[src/rtl/alu_arbiter.sv]
// Round-robin sharing of one external ALU between two requesters,
// with a registered issue stage and one response slot per port.
module alu_arbiter #(
    parameter int XLEN = 32,
    parameter int OPW  = 4
) (
    input  logic              clk,
    input  logic              rst_n,
    input  logic [1:0]        req_valid,
    output logic [1:0]        req_ready,
    input  logic [2*OPW-1:0]  req_op,
    input  logic [2*XLEN-1:0] req_a,
    input  logic [2*XLEN-1:0] req_b,
    output logic [1:0]        resp_valid,
    input  logic [1:0]        resp_ready,
    output logic [2*XLEN-1:0] resp_data,
    output logic [OPW-1:0]    alu_op,
    output logic [XLEN-1:0]   alu_a,
    output logic [XLEN-1:0]   alu_b,
    input  logic [XLEN-1:0]   alu_result
);

    logic              iss_valid_q, iss_valid_d;
    logic              iss_owner_q, iss_owner_d;
    logic              last_grant_q, last_grant_d;
    logic [OPW-1:0]    alu_op_q, alu_op_d;
    logic [XLEN-1:0]   alu_a_q, alu_a_d;
    logic [XLEN-1:0]   alu_b_q, alu_b_d;
    logic [1:0]        resp_valid_q, resp_valid_d;
    logic [2*XLEN-1:0] resp_data_q, resp_data_d;

    logic [1:0] pop;
    logic       iss_drain;
    logic       iss_free;
    logic       grant;
    logic       accept;

    // Drain/free conditions and round-robin grant; no grant while in reset.
    always_comb begin
        pop       = resp_valid_q & resp_ready;
        iss_drain = iss_valid_q
                  & (~resp_valid_q[iss_owner_q] | pop[iss_owner_q]);
        iss_free  = ~iss_valid_q | iss_drain;
        grant     = (&req_valid) ? ~last_grant_q : req_valid[1];
        accept    = rst_n & iss_free & req_valid[grant];
        req_ready = 2'b00;
        req_ready[grant] = accept;
    end

    // Next state of the issue stage, grant pointer and response slots.
    always_comb begin
        iss_valid_d  = iss_valid_q;
        iss_owner_d  = iss_owner_q;
        last_grant_d = last_grant_q;
        alu_op_d     = alu_op_q;
        alu_a_d      = alu_a_q;
        alu_b_d      = alu_b_q;
        resp_valid_d = resp_valid_q;
        resp_data_d  = resp_data_q;

        for (int i = 0; i < 2; i++) begin
            if (iss_drain && (iss_owner_q == 1'(i))) begin
                resp_valid_d[i] = 1'b1;
                resp_data_d[i*XLEN +: XLEN] = alu_result;
            end else if (pop[i]) begin
                resp_valid_d[i] = 1'b0;
            end
        end

        if (accept) begin
            iss_valid_d  = 1'b1;
            iss_owner_d  = grant;
            last_grant_d = grant;
            alu_op_d     = req_op[grant*OPW +: OPW];
            alu_a_d      = req_a[grant*XLEN +: XLEN];
            alu_b_d      = req_b[grant*XLEN +: XLEN];
        end else if (iss_free) begin
            iss_valid_d = 1'b0;
        end
    end

    // State registers; port 0 wins the first tie after reset.
    always_ff @(posedge clk or negedge rst_n) begin
        if (!rst_n) begin
            iss_valid_q  <= 1'b0;
            iss_owner_q  <= 1'b0;
            last_grant_q <= 1'b1;
            alu_op_q     <= '0;
            alu_a_q      <= '0;
            alu_b_q      <= '0;
            resp_valid_q <= 2'b00;
            resp_data_q  <= '0;
        end else begin
            iss_valid_q  <= iss_valid_d;
            iss_owner_q  <= iss_owner_d;
            last_grant_q <= last_grant_d;
            alu_op_q     <= alu_op_d;
            alu_a_q      <= alu_a_d;
            alu_b_q      <= alu_b_d;
            resp_valid_q <= resp_valid_d;
            resp_data_q  <= resp_data_d;
        end
    end

    assign resp_valid = resp_valid_q;
    assign resp_data  = resp_data_q;
    assign alu_op     = alu_op_q;
    assign alu_a      = alu_a_q;
    assign alu_b      = alu_b_q;

endmodule
[config.mk]
export PLATFORM = asap7
export DESIGN_NAME = alu_arbiter
export DESIGN_NICKNAME = d
export VERILOG_FILES = /design/src/rtl/alu_arbiter.sv
export SDC_FILE = /design/constraint.sdc
export NUM_CORES = 1
export LEC_CHECK = 0
export BUFFER_PORTS_ARGS = -buffer_cell BUFx2_ASAP7_75t_R
export CAP_MARGIN = 20
export CORE_MARGIN = 1
export CORE_UTILIZATION = 46
export CORNER = TC
export DETAILED_ROUTE_END_ITERATION = 6
export PLACE_DENSITY = 0.79
export SYNTH_ARGS = -nofsm -noshare
export SYNTH_HDL_FRONTEND = slang
export SYNTH_SLANG_ARGS = --single-unit
[constraint.sdc]
# times in ps, capacitances in fF
create_clock -name clk -period 230 [get_ports clk]
set_input_delay 34.5 -clock clk [delete_from_list [all_inputs] [get_ports clk]]
set_output_delay 34.5 -clock clk [all_outputs]
set_load 2 [all_outputs]
==> run_results.csv, run 1 <==
group,metric,value,unit
worst_setup_path,start_kind,"register",
outcome,status,"finished, violations left",
sta,post-route-period-util,132,%
pwr,p_sw_share,35.3,%
layout,fin_cells,1519,
layout,layout_common_cells,"420 x BUFx2, 203 x AO21x1, 137 x DFFASRHQNx1, 137 x TIEHIx1, 136 x INVx1",
detailed_routing,first_pass_iters,4,
sta,tns,-5293,ps
pwr,pwr-share-comb,44.9,%
synth,netlist_area,103,µm²
worst_setup_path,cp.arrival,268,ps
pwr,power.density,20300,nW/µm²
clocking,cts_buffer_depth,2,
outcome,violations,"setup timing",
synth,yosysSeqAreaShare,50.5,%
pwr,netSwitchingPower,1.16,mW
clocking,ctsHtreeMaxLevel,4,
worst_setup_path,startpoint,"iss_owner_q",
floorplan,die_x,17.0,µm
worst_setup_path,crit_path_max_fanout,4,
layout,antennaDiodeCount,0,
worst_setup_path,required,196,ps
run,max_cap_violations,0,
sta,fmax,3300,MHz
detailed_routing,wl_per_cell,2.05,µm
detailed_routing,m4_wirelength,516,µm
min_path,hp-class,"in -> reg",
clocking,root_buffer,"BUFx4",
sta,rsz0062_at_grt,"true",
synth,synth-seq-cells,137,
sta,hold_ws,3.51,ps
global_routing,gr-total-overflow,0,
floorplan,ios,310,
synth,synth_area_leaders,"DFFASRHQNx1 50%, AO21x1 17%, OA211x2 7.7%",
detailed_routing,vias,9888,
worst_setup_path,r2r_end,"alu_b[10]",
floorplan,core_area,221,µm²
detailed_routing,route.m3.wl,1540,µm
layout,nets,1570,
synth,synthCells,761,
worst_setup_path,reg2reg_depth,9,
sta,finalSetupViolations,141,
worst_setup_path,critPathKind,"reg -> out",
detailed_routing,wl_m2,905,µm
global_routing,grt_max_degree,79,
pwr,total_power,3.28,mW
layout,final_area,162,µm²
clocking,insertion_delay,84,ps
floorplan,initial_core_util,46.5,%
synth,ys_types,17,
detailed_routing,drt-vias-per-instance,6.51,
clocking,numCtsBuffers,17,
sta,hold_violations,0,
sta,skew,4.79,ps
layout,drive_above_1_share,53.4,%
placed_design,place_inst,1290,
synth,yosys.area.top_type,"DFFASRHQNx1",
pwr,ir_worst_vdd,0.00807,V
detailed_routing,ant_nets,0,
pwr,p_seq_share,33.8,%
synth,syn_area_per_cell,0.135,µm²
synth,yosysTopAreaCellShare,50.5,%
clocking,cts.clk_slew.worst_paths,18,ps
worst_setup_path,r2r_slack,-64,ps
synth,yosys_warnings,1,
sta,fin_crit,303,ps
pwr,clkPwrFrac,21.4,%
sta,slew_violations,0,
pwr,total_leakage_power,126,nW
detailed_routing,routed_wl,3110,µm
clocking,cts_sinks,137,
clocking,cts_tree,"done",
layout,final_common_cell,"BUFx2",
floorplan,rows,55,
detailed_routing,drc,0,
placed_design,gp_congestion,0.554,
global_routing,first_global_vias,9176,
floorplan,die_area,288,µm²
worst_setup_path,end_kind,"output port",
layout,area.growth.synth_to_final,57.3,%
sta,tightest_slew,212,ps
sta,max_slew_margin,33.9,%
layout,nFillCells,975,
floorplan,die_y,17.0,µm
worst_setup_path,rr_startpoint,"iss_owner_q",
worst_setup_path,crit_end,"req_ready[1]",
placed_design,placed_area,135,µm²
placed_design,numPortBuffers,309,
pwr,p_int,2.13,mW
sta,setup_slack,-72.8,ps
placed_design,dpl.hpwl,2000,µm
global_routing,grt_usage,12.1,%
global_routing,grt_pass1_wl,4490,µm
detailed_routing,drtIter0Drc,311,
[through the flow]
stage | setup WS (ps) | util [%]
6_report | -72.8 | 73.2
5_1_grt | -81.7 | 73.2
4_1_cts | -73.0 | 68.9
3_5_place_dp | -16.2 | 60.8
3_3_place_gp | -13.4 | 60.8
2_1_floorplan | -19.8 | -
[critical path: stages, from the launching register on]
cell and delay, ps:
DFFASRHQNx1 63, BUFx3 26, INVx3 8, OA31x2 31, AND3x1 32, BUFx3 23
[cell type report]
type | count | area, µm² | share of cell area (%)
timing repair buffer | 546 | 46.8 | 28.9
multi-input combinational | 417 | 41.3 | 25.5
clock buffer | 18 | 3.57 | 2.21
sequential | 137 | 51.9 | 32.1
tap | 110 | 3.21 | 1.98
inverter | 140 | 6.20 | 3.83
clock inverter | 14 | 2.81 | 1.74
tie | 137 | 5.99 | 3.70
[synth_stat cells (all sizes together)]
master	n
BUF	66
OA21	71
OAI21	2
INV	140
NAND2	2
OR2	1
AO21	203
OA211	68
OA31	1
TIEHI	1
OR4	1
AND3	3
DFFASRHQN	137
NOR2	65
[what timing repair did]
item / in CTS / in global routing
setup endpoints to repair: 74 / 157
endpoints found under the hold margin: 134 / 15
resized for setup: 22 / 113
hold buffers: 135 / 4
setup buffers: 9 / 37
pin swaps: 2 / 67
gates cloned: 4 / 14
[flip-flops by register name, summed over array words and instances (netlist names)]
register	count
alu_a	32
alu_b	32
alu_op	4
iss_owner_q	1
iss_valid_q	1
last_grant_q	1
resp_data	64
resp_valid	2
[per-layer routing]
layer	global-route usage [%]	vias up	part of all wire (%)
M6	0	0	0
M7	0	-	0
M5	3.75	0	4.9
M4	6.50	194	17
M1	-	3639	-
M3	23.8	960	49
M2	25.8	5095	29
[power by group through the flow]
| stage | logic (mW) | clock network, mW | registers [mW] |
|---|---|---|---|
| global placement | 1.18 | 0 | 1.10 |
| global route | 1.53 | 0.732 | 1.12 |
| detailed placement | 1.19 | 0 | 1.11 |
| CTS | 1.26 | 0.705 | 1.09 |
| floorplan | 0.786 | 0 | 1.09 |
| finish | 1.47 | 0.703 | 1.11 |
[worst min-delay path by stage]
stage | startpoint | endpoint | slack, ps | cells after the start
final | alu_result[21] | resp_data[53] | 4 | 4
after global routing | alu_result[18] | resp_data[18] | 0.2 | 4
after CTS | alu_result[26] | resp_data[26] | 2 | 4
after detailed placement | alu_result[6] | resp_data[38] | 61 | 2
after global placement | alu_result[21] | resp_data[21] | 61 | 2
after floorplan | rst_n | last_grant_q | 8 | 0
[kinds of logic (layout without fill, tap and decap cells)]
logic type	Yosys count	after routing	share of synthesized area (%)
buf+inv	206	718	10.9
other cells	1	137	0.0425
flops	137	137	50.5
compound gates	345	345	32.4
simple gates	72	72	6.19
No activity file was read; power rests on OpenSTA's default activity.
==> inputs of run 2 (changes only) <==
Settings changed: ABC_AREA set to 1, BUFFER_PORTS_ARGS -buffer_cell BUFx2_ASAP7_75t_R to -buffer_cell BUFx3_ASAP7_75t_R, CORE_UTILIZATION 46 to 48, CTS_BUF_LIST set to BUFx4_ASAP7_75t_R, PLACE_DENSITY 0.79 to 0.8.
==> run 2 against run 1 <==
Setup slack better by 8.5 ps. Power grew 33%. Non-clock buffer count grew 69. Highest routed layer unchanged. Clock skew increased by 0.090 ps. Critical path depth is 2 higher. Clock-buffer cell count unchanged. Largest cell class is now non-clock buffers. Sequential power up 21%. The run still ends with setup timing unresolved.
==> run_results.csv, run 2 <==
group,metric,value,unit
outcome,status,"finished, violations left",
outcome,violations,"setup timing",
layout,fin_cells,1731,
detailed_routing,drtIter0Drc,178,
sta,finalSetupViolations,138,
clocking,ctsHtreeMaxLevel,4,
floorplan,initial_core_util,49.0,%
placed_design,pre_cts_ws,-21.2,ps
worst_setup_path,end_kind,"output port",
worst_setup_path,critPathKind,"reg -> out",
synth,synthCells,884,
run,max_cap_violations,0,
sta,fmax,3400,MHz
layout,drive_above_1_share,45.0,%
placed_design,dpl.hpwl,2070,µm
pwr,power.density,23600,nW/µm²
layout,nets,1780,
clocking,cts_sinks,137,
min_path,worstHoldStart,"req_b[20]",
floorplan,rows,56,
clocking,cts_tree,"done",
detailed_routing,drc,0,
worst_setup_path,reg2reg_depth,9,
worst_setup_path,crit_path_max_fanout,4,
floorplan,die_area,302,µm²
floorplan,die_x,17.4,µm
floorplan,core_area,232,µm²
sta,rsz0062_at_grt,"true",
layout,final_util,80.0,%
synth,yosysSeqAreaShare,45.7,%
synth,syn_area_per_cell,0.128,µm²
synth,yosys.area.top_type,"DFFASRHQNx1",
detailed_routing,drt-vias-per-instance,5.96,
min_path,min_to,"alu_b[20]",
synth,synth_area_leaders,"DFFASRHQNx1 46%, NAND2x1 16%, NOR2x1 16%",
global_routing,gr-total-overflow,0,
worst_setup_path,slowest_delay,71,ps
layout,area.growth.synth_to_final,63.3,%
clocking,numCtsBuffers,17,
clocking,cts_buffer_depth,2,
pwr,p_int,2.62,mW
synth,synth-seq-cells,137,
clocking,cts.clk_slew.worst_paths,24,ps
clocking,root_buffer,"BUFx4",
sta,max_slew_margin,44.9,%
synth,yosys_warnings,1,
placed_design,gp_congestion,0.550,
layout,largest_register_ffs,64,
worst_setup_path,required,196,ps
pwr,p_seq_share,30.6,%
worst_setup_path,cp_cell_sequence,"INVx3 > OAI21x1 > INVx2 > OAI21x1 > BUFx6f > NOR2x2 > BUFx6f",
worst_setup_path,r2r_slack,-34,ps
layout,layout_common_cells,"335 x BUFx3, 205 x NAND2x1, 201 x BUFx2",
worst_setup_path,critical_path.slowest_cell,"DFFASRHQNx1",
worst_setup_path,r2r_end,"resp_data[36]",
worst_setup_path,start_kind,"register",
detailed_routing,routed_wl,3300,µm
synth,synthFlopType,"DFFASRHQNx1",
layout,antennaDiodeCount,0,
sta,tns,-2876,ps
sta,fin_crit,294,ps
sta,skew,4.88,ps
synth,synthArstFlopShare,100,%
pwr,ir_worst_vdd,0.0119,V
floorplan,die_y,17.4,µm
detailed_routing,wl_per_cell,1.91,µm
global_routing,grt_pass1_wl,4940,µm
synth,yosysTopAreaCellShare,45.7,%
global_routing,grt_max_degree,87,
synth,netlist_top_cells_count,"205 x NAND2x1, 205 x NOR2x1, 139 x INVx1, 137 x DFFASRHQNx1, 71 x AOI21x1",
min_path,holdPathStages,5,
sta,post-route-period-util,128,%
worst_setup_path,cp.arrival,260,ps
sta,setup_slack,-64.3,ps
detailed_routing,first_pass_iters,4,
clocking,insertion_delay,75,ps
synth,ys_types,17,
layout,final_common_cell,"BUFx3",
min_path,hp-class,"in -> reg",
sta,slew_violations,0,
pwr,total_leakage_power,148,nW
synth,netlist_area,114,µm²
worst_setup_path,rr_startpoint,"iss_owner_q",
detailed_routing,ant_nets,0,
floorplan,ios,310,
pwr,clkPwrFrac,10.5,%
placed_design,numPortBuffers,309,
pwr,pwr-share-comb,58.9,%
sta,tightest_slew,176,ps
sta,hold_violations,0,
detailed_routing,vias,10300,
global_routing,grt_usage,12.7,%
pwr,total_power,4.38,mW
pwr,p_sw_share,40.1,%
global_routing,first_global_vias,9963,
placed_design,place_inst,1444,
pwr,netSwitchingPower,1.76,mW
==> run 2: worst max path at each step <==
stage / cells after the start / slack [ps] / from / end
after floorplan: 6 / -18 / iss_owner_q / req_ready[1]
after global placement: 6 / -13 / iss_owner_q / alu_a[29]
after global routing: 7 / -75 / iss_owner_q / req_ready[0]
after CTS: 7 / -63 / iss_owner_q / req_ready[0]
after detailed placement: 6 / -21 / iss_owner_q / alu_op[0]
final: 7 / -64 / iss_owner_q / req_ready[0]
==> run 2: cells by family after synthesis <==
logic type | Yosys count | share of synthesized area [%]
DFF | 137 | 45.7
and+or+nand+nor | 413 | 32.0
AOI/OAI and AO/OA | 143 | 13.0
buffers and inverters | 190 | 9.25
other | 1 | 0.0385
==> run 2: power by group through the flow <==
stage	logic, mW	registers, mW	clock network (mW)
floorplan	1.28	1.30	0
global placement	2.01	1.32	0
detailed placement	2.03	1.33	0
CTS	2.39	1.31	0.460
global route	2.68	1.36	0.481
finish	2.58	1.34	0.459
==> run 2: layout make-up <==
class,count,area (µm²)
fill,989,46.5
multi-input combinational,557,55.5
clock buffer,18,1.84
clock inverter,14,1.24
tap,112,3.27
timing repair buffer,615,59.4
sequential,137,51.9
inverter,141,6.24
tie,137,5.99
==> run 2: what timing repair did <==
item	in CTS	in global routing
resized for setup	77	63
hold buffers	197	3
gates cloned	19	9
endpoints found under the setup margin	105	147
setup buffers	16	16
pin swaps	65	31
endpoints found under the hold margin	139	6
==> run 2: metrics by stage <==
| step | hold WS, ps | instance area (µm²) |
|---|---|---|
| after floorplan | 7.83 | 121 |
| after global placement | 57.9 | 154 |
| after detailed placement | 57.7 | 154 |
| after CTS | 0.0635 | 180 |
| after global routing | 0.183 | 185 |
| final | 2.80 | 185 |
==> run 2: layer usage <==
layer  wire length, µm  track usage, %
M2                1010            26.4
M6                   0               0
M3                1650            25.9
M5                 151            3.69
M7                   0               0
M4                 491            6.55
==> run 2: worst max-delay path: cells and delay by family (launching register included) <==
kind | cells | cell delay [ps]
buffers and inverters | 4 | 70
flip-flops | 1 | 71
AO/OA/AOI/OAI | 2 | 30
AND/OR/NAND/NOR | 1 | 12
==> inputs of run 3 (changes only) <==
Settings changed: GPL_TIMING_DRIVEN set to 0.
==> run 3 against run 2 <==
The run still ends with setup timing unresolved. Largest cell class unchanged. Critical path depth down 1. Clock-buffer cell count down 1. Critical endpoint unchanged. Final cell count up 2.1%. Cell area up 4.1%. Highest routed layer unchanged. Power up 5.1%. Fmax down 5.0%. Critical path type unchanged. Largest power group unchanged. Hold slack worse by 0.071 ps. Register-to-register slack worse by 9.8 ps. Non-clock buffer count up 35. Combinational power up 7%.
==> run_results.csv, run 3 (synthesis gave the netlist of run 2 again) <==
group,metric,value,unit
detailed_routing,drt-vias-per-instance,6.03,
outcome,status,"finished, violations left",
worst_setup_path,crit_path_max_fanout,3,
worst_setup_path,critPathKind,"reg -> out",
worst_setup_path,cp.depth,6,
layout,largest_register_ffs,64,
clocking,insertion_delay,78,ps
worst_setup_path,crit_buf_inv,2,
placed_design,numPortBuffers,309,
min_path,holdPathStages,4,
layout,drive_above_1_share,46.9,%
sta,rsz0062_at_grt,"true",
placed_design,dpl.hpwl,2140,µm
layout,seq_area,51.9,µm²
layout,layout_common_cells,"341 x BUFx3, 221 x BUFx2, 204 x NAND2x1",
sta,hold_violations,0,
outcome,violations,"setup timing",
layout,nets,1816,
floorplan,ios,310,
min_path,hp-class,"in -> reg",
sta,tns,-4212,ps
clocking,cts_sinks,137,
worst_setup_path,crit_family,"flip-flops",
detailed_routing,drtIter0Drc,150,
worst_setup_path,end_kind,"output port",
sta,slew_violations,0,
global_routing,grt_max_degree,57,
detailed_routing,wl_per_cell,2.08,µm
global_routing,first_global_vias,9979,
clocking,cts_buffer_depth,2,
sta,tightest_slew,144,ps
clocking,ctsHtreeMaxLevel,4,
clocking,root_buffer,"BUFx4",
global_routing,gr-total-overflow,0,
detailed_routing,drc,0,
placed_design,gp_congestion,0.553,
pwr,ir_worst_vdd,0.0116,V
sta,fin_crit,310,ps
clocking,cts_tree,"done",
worst_setup_path,cp_cell_sequence,"NOR2x1 > OAI21x1 > OAI21x1 > BUFx6f > NOR2x2 > BUFx6f",
pwr,power.density,23800,nW/µm²
detailed_routing,vias,10700,
pwr,total_leakage_power,156,nW
layout,final_common_cell,"BUFx3",
worst_setup_path,reg2reg_depth,9,
detailed_routing,first_pass_iters,3,
worst_setup_path,cp.arrival,275,ps
global_routing,grt_usage,13.1,%
sta,max_slew_margin,54.9,%
clocking,cts.clk_slew.worst_paths,32,ps
sta,setup_slack,-79.9,ps
sta,finalSetupViolations,143,
sta,post-route-period-util,135,%
run,max_cap_violations,0,
sta,skew,6.63,ps
detailed_routing,ant_nets,0,
global_routing,grt_pass1_wl,5060,µm
clocking,numCtsBuffers,17,
floorplan,initial_core_util,49.0,%
sta,fmax,3230,MHz
layout,multi_input_area,56.5,µm²
worst_setup_path,slowest_delay,71,ps
floorplan,die_x,17.4,µm
layout,area.growth.synth_to_final,70.0,%
floorplan,die_y,17.4,µm
detailed_routing,routed_wl,3670,µm
worst_setup_path,start_kind,"register",
floorplan,core_area,232,µm²
worst_setup_path,critical_path.slowest_cell,"DFFASRHQNx1",
floorplan,rows,56,
floorplan,die_area,302,µm²
layout,antennaDiodeCount,0,
placed_design,pre_cts_ws,-127,ps
worst_setup_path,required,196,ps
layout,nFillCells,940,
run 3: cell count changes in the layout (fill, tap and decap cells not counted), moves of 7 or more:
cell	previous run	this run
NOR2x2	75	85
BUFx6f	42	35
BUFx2	201	221
NOR2x1	133	123
BUFx12f	25	43
run 3: tightest hold or removal path: stages:
cell and delay (ps):
BUFx2 15, BUFx3 16, BUFx2 18, AO21x1 20
run 3: what timing repair did:
| item | 4_1_cts | 5_1_grt |
|---|---|---|
| hold buffers | 207 | 8 |
| resized for setup | 134 | 118 |
| hold endpoints to repair | 160 | 50 |
| setup buffers | 30 | 27 |
| cloned | 13 | 13 |
| pin swaps | 55 | 40 |
| setup endpoints to repair | 134 | 157 |
run 3: final timing paths:
check | from | end | slack, ps
max in group asynchronous | rst_n | resp_data[14] | 146
min in group asynchronous | rst_n | resp_data[24] | 13
hold / removal | alu_result[8] | resp_data[40] | 3
hold reg to reg | alu_b[3] | alu_b[3] | 66
setup reg to reg | resp_valid[0] | alu_b[31] | -43
setup / recovery | resp_valid[0] | req_ready[0] | -80
run 3: routing by layer:
layer	routed length [µm]	vias to the layer above	track usage [%]
M1	-	3996	-
M2	1100	5626	26.4
M3	1880	850	27.4
M4	500	179	6.72
M5	182	0	3.84
M6	0	0	0
M7	0	-	0
run 3: metrics by stage:
| stage | instances | util, % | cell area, µm² | total power, mW | hold WS [ps] |
|---|---|---|---|---|---|
| CTS | 1723 | 78.5 | 182 | 4.18 | 1.37 |
| detailed placement | 1443 | 65.7 | 152 | 3.30 | 50.7 |
| finish | 1767 | 83.2 | 193 | 4.60 | 2.73 |
| global placement | 1441 | 65.3 | 151 | 3.28 | 58.8 |
| global route | 1767 | 83.2 | 193 | 4.73 | -1.87 |
| floorplan | 1020 | - | 121 | 2.59 | 7.83 |
run 3: final cells by class:
type                       instances  area share (%)
buffer                            47            4.33
clock buffer                      17           0.899
clock inverter                    15            1.58
inverter                         141            3.24
multi-input combinational        558            29.3
sequential                       137            26.9
tap                              112            1.69
tie                              137            3.10
timing repair buffer             603            29.0
run 3: power by group:
part | internal (mW) | switching [mW]
logic | 1.42 | 1.34
registers | 1.13 | 0.204
clock network | 0.175 | 0.335
